$ cat config.mk
export PLATFORM = asap7
export DESIGN_NAME = int_mul_iter
export DESIGN_NICKNAME = d
export VERILOG_FILES = /design/src/rtl/int_mul_iter.sv
export SDC_FILE = /design/constraint.sdc
export NUM_CORES = 1
export LEC_CHECK = 0
export ABC_AREA = 1
export BUFFER_PORTS_ARGS = -buffer_cell BUFx2_ASAP7_75t_R
export CELL_PAD_IN_SITES_DETAIL_PLACEMENT = 1
export CELL_PAD_IN_SITES_GLOBAL_PLACEMENT = 1
export CORE_MARGIN = 1.5
export CORE_UTILIZATION = 25
export CORNER = BC
export DETAILED_ROUTE_END_ITERATION = 6
export PLACE_DENSITY_LB_ADDON = 0.1
export SETUP_SLACK_MARGIN = 15.0
export SYNTH_ARGS = -nofsm -noshare
export SYNTH_HDL_FRONTEND = slang
export SYNTH_SLANG_ARGS = --single-unit
export TNS_END_PERCENT = 20
$ cat constraint.sdc
# times in ps, capacitances in fF
create_clock -name clk -period 780 [get_ports clk]
set_input_delay 234 -clock clk [delete_from_list [all_inputs] [get_ports clk]]
set_output_delay 234 -clock clk [all_outputs]
set_load 2 [all_outputs]
$ cat src/rtl/int_mul_iter.sv
`default_nettype none
// ============================================================================
// Module      : int_mul_iter
// Description : Iterative signed/unsigned integer multiplier, BITS_PER_CYCLE
//               multiplier bits retired per cycle, four-phase req/ack.
// Revision    : 1.0 - initial parametrised release
// ============================================================================
module int_mul_iter #(
    parameter int WIDTH          = 32,
    parameter int BITS_PER_CYCLE = 2
) (
    input  logic             clk,
    input  logic             rst,
    input  logic             req,
    input  logic [WIDTH-1:0] a,
    input  logic [WIDTH-1:0] b,
    input  logic             is_signed,
    input  logic             high,
    output logic [WIDTH-1:0] out,
    output logic             ack,
    output logic             busy
);

    localparam int c_SW = $clog2(WIDTH + 1);
    localparam int c_PW = 2 * WIDTH;

    typedef enum logic [1:0] {
        S_IDLE   = 2'd0,
        S_MULT   = 2'd1,
        S_FINISH = 2'd2,
        S_WAIT   = 2'd3
    } state_t;

    state_t r_state;
    state_t w_state_next;

    logic [WIDTH-1:0] r_mcand;
    logic [WIDTH-1:0] r_mplier;
    logic [c_PW-1:0]  r_acc;
    logic [c_SW-1:0]  r_shift;
    logic             r_neg;
    logic             r_high;
    logic [WIDTH-1:0] r_out;
    logic             r_ack;

    logic [WIDTH-1:0] w_a_mag;
    logic [WIDTH-1:0] w_b_mag;
    logic             w_neg;
    logic [c_PW-1:0]  w_mcand_ext;
    logic [c_PW-1:0]  w_digit_ext;
    logic [c_PW-1:0]  w_pp;
    logic [WIDTH-1:0] w_mplier_next;
    logic [c_SW-1:0]  w_shift_next;
    logic             w_mult_done;
    logic [c_PW-1:0]  w_product;

    // Signed operands are reduced to magnitudes; the most negative value
    // maps onto 2^(WIDTH-1), which still fits as an unsigned WIDTH-bit value.
    assign w_a_mag = (is_signed && a[WIDTH-1]) ? (~a + 1'b1) : a;
    assign w_b_mag = (is_signed && b[WIDTH-1]) ? (~b + 1'b1) : b;
    assign w_neg   = is_signed & (a[WIDTH-1] ^ b[WIDTH-1]);

    assign w_mcand_ext   = {{WIDTH{1'b0}}, r_mcand};
    assign w_digit_ext   = {{(c_PW - BITS_PER_CYCLE){1'b0}}, r_mplier[BITS_PER_CYCLE-1:0]};
    assign w_pp          = (w_mcand_ext * w_digit_ext) << r_shift;
    assign w_mplier_next = r_mplier >> BITS_PER_CYCLE;
    assign w_shift_next  = r_shift + c_SW'(BITS_PER_CYCLE);
    assign w_mult_done   = (w_mplier_next == '0) || (w_shift_next >= c_SW'(WIDTH));
    assign w_product     = r_neg ? (~r_acc + 1'b1) : r_acc;

    always_ff @(posedge clk or negedge rst) begin
        if (!rst) begin
            r_state <= S_IDLE;
        end else begin
            r_state <= w_state_next;
        end
    end

    always_comb begin
        w_state_next = r_state;
        case (r_state)
            S_IDLE: begin
                if (req) begin
                    w_state_next = S_MULT;
                end
            end
            S_MULT: begin
                if (w_mult_done) begin
                    w_state_next = S_FINISH;
                end
            end
            S_FINISH: begin
                w_state_next = S_WAIT;
            end
            S_WAIT: begin
                if (!req) begin
                    w_state_next = S_IDLE;
                end
            end
            default: begin
                w_state_next = S_IDLE;
            end
        endcase
    end

    always_ff @(posedge clk or negedge rst) begin
        if (!rst) begin
            r_mcand  <= '0;
            r_mplier <= '0;
            r_acc    <= '0;
            r_shift  <= '0;
            r_neg    <= 1'b0;
            r_high   <= 1'b0;
            r_out    <= '0;
            r_ack    <= 1'b0;
        end else begin
            case (r_state)
                S_IDLE: begin
                    if (req) begin
                        r_mcand  <= w_a_mag;
                        r_mplier <= w_b_mag;
                        r_neg    <= w_neg;
                        r_high   <= high;
                        r_acc    <= '0;
                        r_shift  <= '0;
                    end
                end
                S_MULT: begin
                    r_acc    <= r_acc + w_pp;
                    r_mplier <= w_mplier_next;
                    r_shift  <= w_shift_next;
                end
                S_FINISH: begin
                    r_out <= r_high ? w_product[c_PW-1:WIDTH] : w_product[WIDTH-1:0];
                    r_ack <= 1'b1;
                end
                S_WAIT: begin
                    if (!req) begin
                        r_ack <= 1'b0;
                    end
                end
                default: begin
                    r_ack <= 1'b0;
                end
            endcase
        end
    end

    assign out  = r_out;
    assign ack  = r_ack;
    assign busy = (r_state != S_IDLE);

endmodule
`default_nettype wire
Word-level counts from Yosys, hierarchy flattened
Index checks and enable logic that the tools add are counted.
- register bits: 171
- bits of input ports: 69
- output and inout bits: 34
- word-level logic and storage cells: 56
- $add $sub $neg: 5
- $mul: 1
- order comparisons: 1
- eq/ne operators: 6
- shifts and indexed selects: 1
- mux-type cells: 16
- bitwise operators: 5
- reduce and logical (&&, ||, !) cells: 12
- operator list (operator ; number):
    32-bit 2-to-1 mux ; 4
    64-bit 2-to-1 mux ; 2
    64-bit case mux with 2 select lines ; 1
    32-bit by 1-bit adder with 32-bit output (second input constant) ; 2
    64-bit by 1-bit adder with 64-bit output (second input constant) ; 1
    64-bit adder ; 1
    32-bit inverter ; 2
    64-bit inverter ; 1
    32-bit case mux with 2 select lines ; 1
    34-bit by 6-bit left shift with 64-bit output ; 1
    32-bit by 2-bit multiplier with 34-bit output ; 1
    32-bit zero test ; 1
    6-bit case mux with 2 select lines ; 1
    2-bit case mux with 4 select lines ; 1
    6-bit by 2-bit adder with 6-bit output (second input constant) ; 1
    6-bit >= comparator (second input constant) ; 1
    2-bit 2-to-1 mux ; 3
    6-bit 2-to-1 mux ; 1
    2-bit inequality test (second input constant) ; 3
    2-bit AND reduction ; 3
    2-bit nonzero test ; 3
    2-bit equality test (second input constant) ; 2
    3-bit AND reduction ; 1
    2-bit by 1-bit equality test with 1-bit output (second input constant) ; 1
    7 further kinds ; 8

Depth between registers and ports, before layout
Gate-level depths: netlist of run 1.
- word-level depth: 5
- gate-level depth with buffers: 31
- mapped depth without buffers: 29

Worst setup path after synthesis of run 1
No wires, ideal clock.
- kind: input to register
- start: input b[2]
- end: register r_mplier[25]
- setup time: 15.3 ps
- data arrival time: 572.3 ps
- required time: 764.7 ps
- setup slack: 192.4 ps
- stages on the path: 19
- path buffers: 0
- cell sequence: INVx1 > AND2x2 > AND3x1 > AND3x1 > NAND2x1 > NOR2x1 > AND3x1 > AND3x1 > AND2x2 > AND3x1 > INVx1 > OR4x1 > NOR2x1 > AND3x1 > AND3x1 > NOR2x1 > XOR2x2 > OAI21x1 > OAI21x1
- word-level cells in the longest chain between the ends: 5
- ends and longest elaborated chain (element ; line ; source):
    start, declared ; 16 ; input logic [WIDTH-1:0] b,
    32-bit inverter ; 60 ; assign w_b_mag = (is_signed && b[WIDTH-1]) ? (~b + 1'b1) : b;
    32-bit by 1-bit adder with 32-bit output ; 60 ;
    32-bit 2-to-1 mux ; 60 ;
    32-bit 2-to-1 mux ; 119 ; if (req) begin
    32-bit case mux with 2 select lines ; 117 ; case (r_state)
    end signal, assigned ; 121 ; r_mplier <= w_b_mag;
    end signal, assigned ; 130 ; r_mplier <= w_mplier_next;
    end, declared ; 38 ; logic [WIDTH-1:0] r_mplier;
Every way passes these cells. The select of a mux whose other input is x is not followed.
A chain may end at the register's enable or synchronous reset.

Final worst setup path of run 1
- start: register r_shift[5]
- end: register r_acc[62]
- word-level cells in the longest chain between the ends: 3
- ends and longest elaborated chain (element ; line ; source):
    start, declared ; 40 ; logic [c_SW-1:0] r_shift;
    start signal, assigned ; 131 ; r_shift <= w_shift_next;
    34-bit by 6-bit left shift with 64-bit output ; 65 ; assign w_pp = (w_mcand_ext * w_digit_ext) << r_shift;
    64-bit adder ; 129 ; r_acc <= r_acc + w_pp;
    64-bit case mux with 2 select lines ; 117 ;
    end signal, assigned ; 129 ;
    end, declared ; 39 ; logic [c_PW-1:0] r_acc;
Every way passes these cells.

==> results of run 1 <==
## registers in the layout, summed over array words and instances, names as in the netlist
name      cells
r_acc        64
out          32
r_mcand      32
r_mplier     32
r_shift       5
r_state       2
ack           1
r_high        1
r_neg         1
## routing by layer
metal | share of wire (%) | global-route usage (%)
M2 | 46 | 22.9
M3 | 49 | 18.4
M4 | 3.6 | 1.38
M5 | 0.95 | 0.865
M6 | 0 | 0
M7 | 0 | 0
## worst max-delay path by stage
stage / from / endpoint / slack (ps)
global placement: b[0] / r_mplier[25] / 154
finish: r_shift[5] / r_acc[62] / 124
floorplan: b[2] / r_mplier[25] / 192
CTS: r_mplier[1] / r_acc[44] / 127
global route: r_shift[5] / r_acc[62] / 107
detailed placement: b[0] / r_mplier[25] / 151
## cell usage after synthesis (23+ instances only)
cell	count
XNOR2x2	39
NOR2x1	386
AND2x2	103
INVx1	451
OA21x2	108
XOR2x2	155
AO21x1	183
NOR3x1	36
BUFx2	105
NOR2x2	83
DFFASRHQNx1	170
AO22x1	26
AOI21x1	401
AND4x1	33
OAI21x1	461
NAND3x1	67
NAND2x2	67
NAND2x1	370
AOI22x1	23
INVx2	37
AND3x1	79
AO32x1	32
## placed cells by master, fill, tap and decap left out, drive strengths merged, types with 23 or more instances in the layout
cell | netlist | routed
OAI21 | 461 | 461
BUF | 155 | 147
AOI22 | 23 | 23
AND4 | 33 | 33
NAND2 | 437 | 437
TIEHI | 1 | 170
AO21 | 183 | 183
AOI21 | 401 | 401
XNOR2 | 40 | 40
DFFASRHQN | 170 | 170
AO22 | 26 | 26
AND3 | 80 | 80
AND2 | 108 | 108
NOR3 | 36 | 36
AO32 | 32 | 32
NOR2 | 469 | 469
NAND3 | 68 | 68
OA21 | 108 | 108
XOR2 | 157 | 157
INV | 491 | 497
## layout make-up
cell class              count  area (um2)
clock inverters            12        2.45
flip-flops and latches    170        64.4
tie cells                 170        7.44
inverters                 491        22.2
multi-input cells        2755         305
clock buffers              19        5.77
well taps                 371        10.8
fillers                  8884        1180
repair buffers            128        10.0
## kinds of logic (layout without fill, tap and decap cells)
logic type,count (synthesis),in the layout
AOI/OAI and AO/OA,1259,1259
xor gates and xnor gates,197,197
adders and majority gates,4,4
buffers and inverters,646,650
DFF,170,170
other,1,170
and+or+nand+nor,1295,1295
## report_power, final
part	switching, mW	internal [mW]
clock	0.175	0.231
sequential	0.221	0.493
combinational	2.46	1.58
==> summary.md, run 1 <==
| Metric | Value |
|---|---|
| Post-route cell area | 429 um2 |
| Post-DP Area | 420 um2 |
| Lkg Pwr | 255 nW |
| Grt total ovfl | 0 |
| PnR worst setup slack | about 120 ps |
| Distinct cells, synth | a little under 50 |
| M3 Wirelength | 6.93 mm |
| CP Buf/Inv Count | 4 |
| Routed WL per cell | 3.43 um |
| Wire length on M2 | between 6 and 7 mm |
| Crit path DAT | 704 ps |
| Cells after DPL | about 4,100 |
| Maximum clock rate | approximately 1500 MHz |
| Post-route clock period utilization | ~84% |
| CTS H-tree lvls | 4 |
| Synth Cell Area | 406 um2 |
| Critical path's top delay family | simple AND/OR/NAND/NOR gates |
| VDD IR max | approximately 3000 uV |
| Final ANT Viol Nets | 0 |
| Worst reg2reg path endpoint | r_acc[62] |
| Post-synthesis simple-gate area fraction | about a third |
| Critical path launch point type | flop |
| Worst Hold Slack | about 38 ps |
| Crit. path cell count | 17 |
| PortBufs | 102 |
| Cells after Synth | 3,572 |
| Adder-Cell Fraction of Synth Area | less than 1% |
| Power Dens Cells | ~12,000 nW/um2 |
| Most Frequent Cell on Critical Path | NAND2x1 |
| Core Region | between 1500 and 2000 um2 |
| Drt pass-1 iters | 4 |
| Outcome | complete, no violations |
| CP cell instances | INVx2 > NOR2x1 > INVx1 > AOI21x1 > INVx1 > NAND3x1 > NAND2x1 > NAND2x1 > NOR2x1 > NAND2x2 > INVx2 > AND2x4 > NAND2x2 > NOR2x2 > OAI21x1 > NAND2x1 > OAI21x1 |
| R2R cell count | 17 |
| Synthesis warning total | 1 |
| GP Congestion | around 0.59 |
| Largest buffer count on any clock path | 2 |
| Iteration-0 DRC Markers | 372 |
| Sequential area share after synthesis | approximately 16% |
| WL final | 14.1 mm |
| Clock-pin transition on the worst setup and hold timing paths | 15 ps |
| Worst Hold Class | reg -> reg |
| Worst Hold Path Cells | 1 |
| Setup Skew | 28.9 ps |
| Worst setup EP type | flop |
| Hold Buf Count CTS | 0 |
| Fin nets | around 3,800 |
| Max FO, Critical Path | 27 |
| Post-DR vias/cell | slightly below 8 |
| Place WS | around 150 ps |
| XOR/XNOR Fraction of Synth Area | ~7.8% |
| Initial Util | 25.2% |
| Largest net degree at the start of global routing | between 70 and 80 |
| Fin util | between 20% and 30% |
| Largest family of logic cells by synthesized area | compound AO/OA/AOI/OAI gates |
| Layout cell share with drive strength beyond 1 | between 20% and 30% |
| Ys async rst share | between 90% and 100% |
| Synth area leader | DFFASRHQNx1 |
| Drc violations | 0 |
| Total GRT Usage | 9.02% |
| Hold Crit Start | out[18] |
| Fin Setup TNS | 0 ps |
| Worst R2R Setup Slack | ~120 ps |
| FP Rows | between 100 and 150 |
| Area share of the largest cell type after synthesis | between 10% and 20% |
| P&R area growth vs syn | 5.47% |
| CTS root buf | BUFx8 |
| Final Hold Vio Count | 0 |
| Ant. Diodes | 0 |
| First-pass GRT wire length | around 20 mm |
| Slew Limit Fails | 0 |
| Slowest-stage cell, CP | NOR2x1 |
| DIE HEIGHT | 43.3 um |
| I/O pin total | between 100 and 150 |
| Vias in the first global route | 28,721 |
| Post-CTS sizing | 0 |
| FF+latch count, synth | 170 |
| RSZ-0062 raised after global routing | false |
| Final setup violating endpoints | 0 |
| Syn avg cell area | approximately 0.11 um2 |
| Setup Fix Bufs, Post-CTS | 0 |
| Skew-Pair Late Insertion Delay | between 80 and 90 ps |
| Clock sinks | 170 |
| CTS tree | built |
| Detailed Place HPWL | between 10 and 15 mm |
| Max-slew headroom | approximately an eighth |
| Worst Max-Slew Pin Slew | roughly 280 ps |
| Post-synthesis compound-gate area fraction | roughly a third |
| Final std cells w/o fill | 4,116 |
| Die width | roughly 43 um |
| Reg2reg start | r_shift[5] |
| Critical Path RT | 828 ps |
| M4 Wirelength | 509 um |
| Pwr Total | 5.16 mW |
| Dominant cells by area after synthesis | DFFASRHQNx1 (16%), OAI21x1 (13%), AOI21x1 (12%) |
| Critical path class | reg -> reg |
| CTS buffer count | 17 |
| Max incr delay on CP | roughly 130 ps |
| Minimum clock period after layout | 656 ps |
| Ys flop type | DFFASRHQNx1 |
| Via count | roughly 32,000 |
| Hold EP | out[18] |
| Die area | between 1500 and 2000 um2 |
| Total of max-cap violations | 0 |
Note: power is estimated with default switching activity, not from simulation.
==> inputs of run 2 (changes only) <==
ABC_AREA = 0   (was 1)
clock period = 570 ps   (was 780 ps; I/O delays follow)
==> run 2 against run 1 <==
The run now ends with negative setup slack unresolved; critical path depth increased by 7; sequential share of layout area decreased by 1.4 points; core utilization increased by 3.6 points; die area decreased by 3.5%; worst hold slack improved by 1.0 ps; total power increased by 110%.
==> summary.md, run 2 <==
| Metric | Value |
|---|---|
| Die area | 1810 um2 (-3.5%) |
| M3 Wirelength | 7.46 mm (+7.7%) |
| Minimum clock period after layout | 607 ps (-48.8 ps) |
| GP Congestion | 0.588 (-0.15%) |
| Layout fillers | 8,984 (+1.1%) |
| M4 Wirelength | 538 um (+5.7%) |
| Final setup violating endpoints | 30 (+30) |
| Switching share of power | 46.7% (-8.6 points) |
| Worst Setup SP | r_mplier[0] |
| CTS tree | built |
| Crit path DAT | 659 ps (-45 ps) |
| Most common cell after layout, fill and taps aside | BUFx3 |
| Post-DR vias/cell | 8.12 (+5.5%) |
| Fin util | 30.2% (+3.6 points) |
| Final std cells w/o fill | 4,385 (+6.5%) |
| Power Dens Cells | 22,600 nW/um2 (+88%) |
| Int Pwr | 5.68 mW (+150%) |
| Total GRT Usage | 9.76% (+0.74 points) |
| Critical path launch point type | flop |
| Dominant cells by area after synthesis | DFFASRHQNx1 (16%), XNOR2x2 (7.5%), AO21x1 (7.1%) |
| FP Rows | 146 (-1.4%) |
| Critical path class | reg -> reg |
| Ant. Diodes | 0 (unchanged) |
| Die width | 42.5 um (-1.8%) |
| Lkg Pwr | 330 nW (+30%) |
| DIE HEIGHT | 42.5 um (-1.8%) |
| Biggest register | r_acc |
| Outcome | finished, violations left |
| Max-slew headroom | 28.6% (+16 points) |
| Cells after DPL | 4,316 (+5.7%) |
| Syn avg cell area | 0.119 um2 (+4.8%) |
| Maximum clock rate | 1650 MHz (+8.0%) |
| FF+latch count, synth | 170 (unchanged) |
| CTS H-tree lvls | 4 (unchanged) |
| Failing checks | negative setup slack |
| Via count | 35,596 (+12%) |
| Leading cell type by number of instances after synthesis | AO21x1 |
| Routed WL per cell | 3.42 um (-0.10%) |
| Vias in the first global route | 31,849 (+11%) |
| Iteration-0 DRC Markers | 691 (+86%) |
| I/O pin total | 103 (unchanged) |
| Largest buffer count on any clock path | 2 (unchanged) |
| Pwr Total | 10.7 mW (+110%) |
| Detailed Place HPWL | 12.4 mm (+2.5%) |
| Largest net degree at the start of global routing | 65 (-13%) |
| Final Hold Vio Count | 0 (unchanged) |
| Synth top cells by count | AO21x1 (319), OA21x2 (215), BUFx2 (209) |
| Worst Max-Slew Pin Slew | 229 ps (-50.9 ps) |
| Fin nets | 4,077 (+7.2%) |
| Ys flop type | DFFASRHQNx1 |
| Clock sinks | 170 (unchanged) |
| Cells after Synth | 3,280 (-8.2%) |
| Grt total ovfl | 0 (unchanged) |
| CTS root buf | BUFx8 |
| Critical path destination | r_acc[60] |
| Layout cell share with drive strength beyond 1 | 47.6% (+26 points) |
| CTS buffer count | 17 (unchanged) |
| Area share of the largest cell type after synthesis | 16.5% (+0.62 points) |
| Worst reg2reg path endpoint | r_acc[60] |
| PnR worst setup slack | -36.9 ps (-161 ps) |
| Synthesis warning total | 1 (unchanged) |
| Synth Cell Area | 391 um2 (-3.8%) |
| Hold Buf Count CTS | 0 (unchanged) |
| Critical Path RT | 622 ps (-206 ps) |
| Ys async rst share | 100% (unchanged) |
| Clock-pin transition on the worst setup and hold timing paths | 12 ps (-3 ps) |
| Initial Util | 25.1% (-0.15 points) |
| Total of max-cap violations | 0 (unchanged) |
| Worst setup EP type | flop |
| Drt pass-1 iters | 4 (unchanged) |
| PortBufs | 102 (unchanged) |
| WL final | 15.0 mm (+6.4%) |
| Wire length on M2 | 6.82 mm (+4.3%) |
| Post-route clock period utilization | 106% (+22 points) |
| Drc violations | 0 (unchanged) |
| First-pass GRT wire length | 21.2 mm (+6.6%) |
| Setup Skew | 8.99 ps (-19.9 ps) |
| Max FO, Critical Path | 5 (-81%) |
| VDD IR max | 5960 uV (+100%) |
| Worst R2R Setup Slack | -37 ps (-161 ps) |
| Skew-Pair Late Insertion Delay | 71 ps (-13 ps) |
| Final ANT Viol Nets | 0 (unchanged) |
| Clk pwr share | 5.0% (-2.9 points) |
| Core Region | 1560 um2 (-3.2%) |
| Comb pwr share | 85.4% (+7.1 points) |
| Sequential area share after synthesis | 16.5% (+0.62 points) |
| P_sw | 4.98 mW (+74%) |
| Slew Limit Fails | 0 (unchanged) |
| Worst Hold Class | reg -> reg |
| Most frequent cells in the layout | BUFx3 (618), AO21x1 (306), OA21x2 (215) |
| P&R area growth vs syn | 20.5% |
| Sequential power share | 9.6% (-4.3 points) |
| RSZ-0062 raised after global routing | true |
| Synth area leader | DFFASRHQNx1 |
| Reg2reg start | r_mplier[0] |
| R2R cell count | 24 (+7) |
| Distinct cells, synth | 52 (+6.1%) |
| Number of flip-flops in the largest register | 64 (unchanged) |
==> run 2: cell types whose count changed after synthesis, moves of 163 or more <==
| cell | change |
|---|---|
| AOI21x1 | -305 |
| INVx1 | -277 |
| NAND2x1 | -202 |
| NOR2x1 | -251 |
| OAI21x1 | -342 |
| OR3x1 | +163 |
==> run 2: through the flow <==
step	setup slack (ps)	hold WS, ps	setup TNS (ps)	cell area [um2]
after CTS	-37.5	39.9	-461	468
after floorplan	-75.7	38.0	-2173	399
after detailed placement	-41.6	39.6	-889	457
final	-36.9	39.3	-555	471
after global routing	-47.6	40.7	-1038	471
after global placement	-43.0	39.3	-790	457
==> run 2: worst min path at each step <==
stage	end	depth (start not counted)	slack, ps	startpoint
global route	out[0]	1	41	out[0]
detailed placement	out[26]	1	40	out[26]
global placement	out[3]	1	39	out[3]
finish	out[26]	1	39	out[26]
CTS	out[26]	1	40	out[26]
floorplan	r_mplier[2]	1	38	r_mplier[2]
==> run 2: cell families (layout without fill, tap and decap cells) <==
family	Yosys count	count (layout)	synth area share (%)
buffers and inverters	413	982	6.60
adder cells (fa/ha/maj)	35	35	1.19
AO/OA/AOI/OAI	1197	1198	36.7
AND/OR/NAND/NOR	1228	1228	29.3
flip-flops	170	170	16.5
XOR/XNOR	236	236	9.69
other	1	170	0.0112
==> run 2: what timing repair did <==
action / in CTS / in global routing
setup buffers: 17 / 19
pin swaps: 57 / 40
endpoints found under the setup margin: 35 / 38
cloned: 1 / 1
resized for setup: 36 / 24
==> run 2: power groups by stage <==
| stage | registers [mW] | clock network [mW] | logic, mW |
|---|---|---|---|
| floorplan | 0.861 | 0 | 6.55 |
| global placement | 1.03 | 0 | 8.90 |
| detailed placement | 1.03 | 0 | 8.92 |
| CTS | 1.02 | 0.552 | 9.03 |
| global route | 1.04 | 0.567 | 9.46 |
| finish | 1.02 | 0.535 | 9.10 |
==> run 2: layout make-up <==
class | count | area (um2) | area share, %
flip-flops and latches | 170 | 64.4 | 13.7
inverters | 176 | 7.73 | 1.64
clock inverters | 10 | 1.44 | 0.307
multi-input cells | 2697 | 303 | 64.4
clock buffers | 21 | 5.80 | 1.23
tie cells | 170 | 7.44 | 1.58
repair buffers | 775 | 69.9 | 14.9
well taps | 366 | 10.7 | 2.27
==> run 2: routing by layer <==
metal  part of all wire, %  GRT usage, %
M6                       0             0
M2                      45          24.2
M3                      50          20.2
M5                     1.3          1.17
M7                       0             0
M4                     3.6          1.49
==> run 2: worst max-delay path: stages, from the launching register on <==
cell and delay [ps]:
DFFASRHQNx1 53, BUFx3 19, NOR2x1 11, FAx1 21
BUFx6f 19, NOR3x1 12, AOI221x1 14, OA21x2 26
BUFx6f 15, OAI21x1 12, BUFx3 19, AO32x1 27
OR5x1 42, OA211x2 33, AO32x1 30, BUFx3 19
OA33x2 30, AO32x1 25, OR4x1 24, OA211x2 28
AO221x1 27, AO222x2 32, XNOR2x1 18, OAI21x1 9
AO21x2 19
==> inputs of run 3 (changes only) <==
SETUP_SLACK_MARGIN = 10.0   (was 15.0)
==> run 3 against run 2 <==
Via count hardly changed; clock skew is 0.41 ps higher; total power hardly changed; final cell count is 0.14% lower; global-route usage hardly changed; sequential share of layout area hardly changed; clock power hardly changed; largest power group unchanged; the run still ends with negative setup slack unresolved; clock-buffer cell count stayed put; highest routed layer unchanged; critical endpoint unchanged; critical path depth stayed put; critical path type unchanged; die area stayed put.
==> summary.md, run 3 (synthesis results as in run 2) <==
| Metric | Value |
|---|---|
| CTS root buf | BUFx8 |
| Total of max-cap violations | 0 (unchanged) |
| M3 Wirelength | 7.47 mm (about the same) |
| Total GRT Usage | 9.76% (about the same) |
| Critical Path RT | 622 ps (about the same) |
| Reg2reg start | r_mplier[0] |
| First-pass GRT wire length | 21.2 mm (about the same) |
| Critical path launch point type | flop |
| Biggest register | r_acc |
| Place WS | -41.6 ps (unchanged) |
| Core Region | 1560 um2 (unchanged) |
| Ant. Diodes | 0 (unchanged) |
| Slowest-stage cell, CP | DFFASRHQNx1 |
| Worst Hold Class | reg -> reg |
| Maximum clock rate | 1650 MHz (+0.14%) |
| R2R cell count | 24 (unchanged) |
| Minimum clock period after layout | 606 ps (-0.848 ps) |
| CP Buf/Inv Count | 5 (unchanged) |
| Clock-pin transition on the worst setup and hold timing paths | 12 ps (about the same) |
| Drt pass-1 iters | 4 (unchanged) |
| Post-route cell area | 470 um2 (-0.13%) |
| Most common cell after layout, fill and taps aside | BUFx3 |
| Post-route clock period utilization | 106% (-0.15 points) |
| Detailed Place HPWL | 12.4 mm (unchanged) |
| Iteration-0 DRC Markers | 680 (-1.6%) |
| Fin nets | 4,071 (-0.15%) |
| Vias in the first global route | 31,832 (-0.053%) |
| Final setup violating endpoints | 30 (unchanged) |
| Slew Limit Fails | 0 (unchanged) |
| Layout cell share with drive strength beyond 1 | 47.4% (-0.18 points) |
| Largest buffer count on any clock path | 2 (unchanged) |
| Failing checks | negative setup slack |
| CTS H-tree lvls | 4 (unchanged) |
| Critical path class | reg -> reg |
| Largest net degree at the start of global routing | 65 (unchanged) |
| Via count | 35,595 (-0.0028%) |
| Pwr Total | 10.6 mW (about the same) |
| Die area | 1810 um2 (unchanged) |
| Worst reg2reg path endpoint | r_acc[60] |
| Worst R2R Setup Slack | -36 ps (about the same) |
| WL final | 15.0 mm (about the same) |
| Max-slew headroom | 26.8% (-1.8 points) |
| RSZ-0062 raised after global routing | true |
| Most frequent cells in the layout | BUFx3 (611), AO21x1 (309), OA21x2 (215) |
| Initial Util | 25.1% (unchanged) |
| Drc violations | 0 (unchanged) |
| VDD IR max | 5980 uV (+0.20%) |
| DIE HEIGHT | 42.5 um (unchanged) |
| Hold Crit Start | out[26] |
| Power Dens Cells | 22,600 nW/um2 (about the same) |
| Routed WL per cell | 3.43 um (+0.17%) |
| GP Congestion | 0.588 (unchanged) |
| Wire length on M2 | 6.83 mm (+0.23%) |
| Final Hold Vio Count | 0 (unchanged) |
| Clock sinks | 170 (unchanged) |
| Hold EP | out[26] |
| Worst Hold Path Cells | 1 (unchanged) |
| Worst setup EP type | flop |
| Post-DP Area | 457 um2 (unchanged) |
| CTS tree | built |
| Max FO, Critical Path | 5 (unchanged) |
| Worst Max-Slew Pin Slew | 234 ps (+5.68 ps) |
| Number of flip-flops in the largest register | 64 (unchanged) |
| Crit path DAT | 658 ps (about the same) |
| Max incr delay on CP | 53 ps (about the same) |
| Grt total ovfl | 0 (unchanged) |
| Critical path's top delay family | compound AO/OA/AOI/OAI gates |
| M4 Wirelength | 523 um (-2.8%) |
| CTS buffer count | 17 (unchanged) |
| Hold Buf Count CTS | 0 (unchanged) |
| P&R area growth vs syn | 20.3% |
| CP cell instances | BUFx3 > NOR2x1 > FAx1 > BUFx6f > NOR3x1 > AOI221x1 > OA21x2 > BUFx6f > OAI21x1 > BUFx3 > AO32x1 > OR5x1 > OA211x2 > AO32x1 > BUFx3 > OA33x2 > AO32x1 > OR4x1 > OA211x2 > AO221x1 > AO222x2 > XNOR2x1 > OAI21x1 > AO21x2 |
| Lkg Pwr | 329 nW (-0.25%) |
| Setup Skew | 9.40 ps (+0.409 ps) |
| PortBufs | 102 (unchanged) |
| Outcome | finished, violations left |
| Die width | 42.5 um (unchanged) |
| Skew-Pair Late Insertion Delay | 71 ps (about the same) |
| Final ANT Viol Nets | 0 (unchanged) |
| Layout fillers | 8,981 (-0.033%) |
| I/O pin total | 103 (unchanged) |
| PnR worst setup slack | -36.0 ps (+0.848 ps) |
| Post-DR vias/cell | 8.13 (+0.13%) |
| FP Rows | 146 (unchanged) |
## run 3: cell type report
cell class,instances,area (um2),share of cell area (%)
clock buffers,21,5.80,1.23
clock inverters,10,1.44,0.307
inverters,176,7.73,1.64
multi-input cells,2697,303,64.5
flip-flops and latches,170,64.4,13.7
well taps,366,10.7,2.27
tie cells,170,7.44,1.58
repair buffers,769,69.4,14.8
## run 3: timing repair
item | in CTS | in global routing
setup buffers | 14 | 16
gates cloned | 1 | 1
pin swaps | 58 | 34
setup endpoints to repair | 33 | 37
gates resized for setup | 39 | 18
## run 3: where the power goes
| group | total, mW | leakage, nW | switching [mW] | internal, mW |
|---|---|---|---|---|
| logic | 9.09 | 304 | 4.44 | 4.65 |
| clock network | 0.535 | 6.56 | 0.230 | 0.305 |
| registers | 1.02 | 19.1 | 0.306 | 0.714 |
| total | 10.6 | 329 | 4.98 | 5.67 |
## run 3: worst max-delay path by stage
stage	slack [ps]	cells past startpoint	to	startpoint
after detailed placement	-42	18	r_mcand[29]	a[2]
final	-36	24	r_acc[60]	r_mplier[0]
after global placement	-43	18	r_mcand[29]	a[2]
after floorplan	-76	28	r_acc[60]	r_mplier[0]
after CTS	-37	23	r_acc[60]	r_mplier[0]
after global routing	-48	24	r_acc[60]	r_mplier[1]
## run 3: metrics by stage
| stage | std cells | utilization [%] | setup TNS (ps) | hold WS [ps] |
|---|---|---|---|---|
| finish | 4379 | 30.2 | -589 | 39.3 |
| detailed placement | 4316 | 29.4 | -889 | 39.6 |
| global route | 4379 | 30.2 | -1043 | 40.7 |
| floorplan | 3449 | - | -2173 | 38.0 |
| global placement | 4316 | 29.4 | -790 | 39.3 |
| CTS | 4362 | 30.0 | -453 | 39.9 |
## run 3: per-layer routing
metal	global-route usage, %	vias to the layer above	share of wire (%)
M5	1.17	0	1.3
M7	0	-	0
M2	24.2	21042	45
M4	1.49	115	3.5
M6	0	0	0
M3	20.2	1020	50
M1	-	13418	-
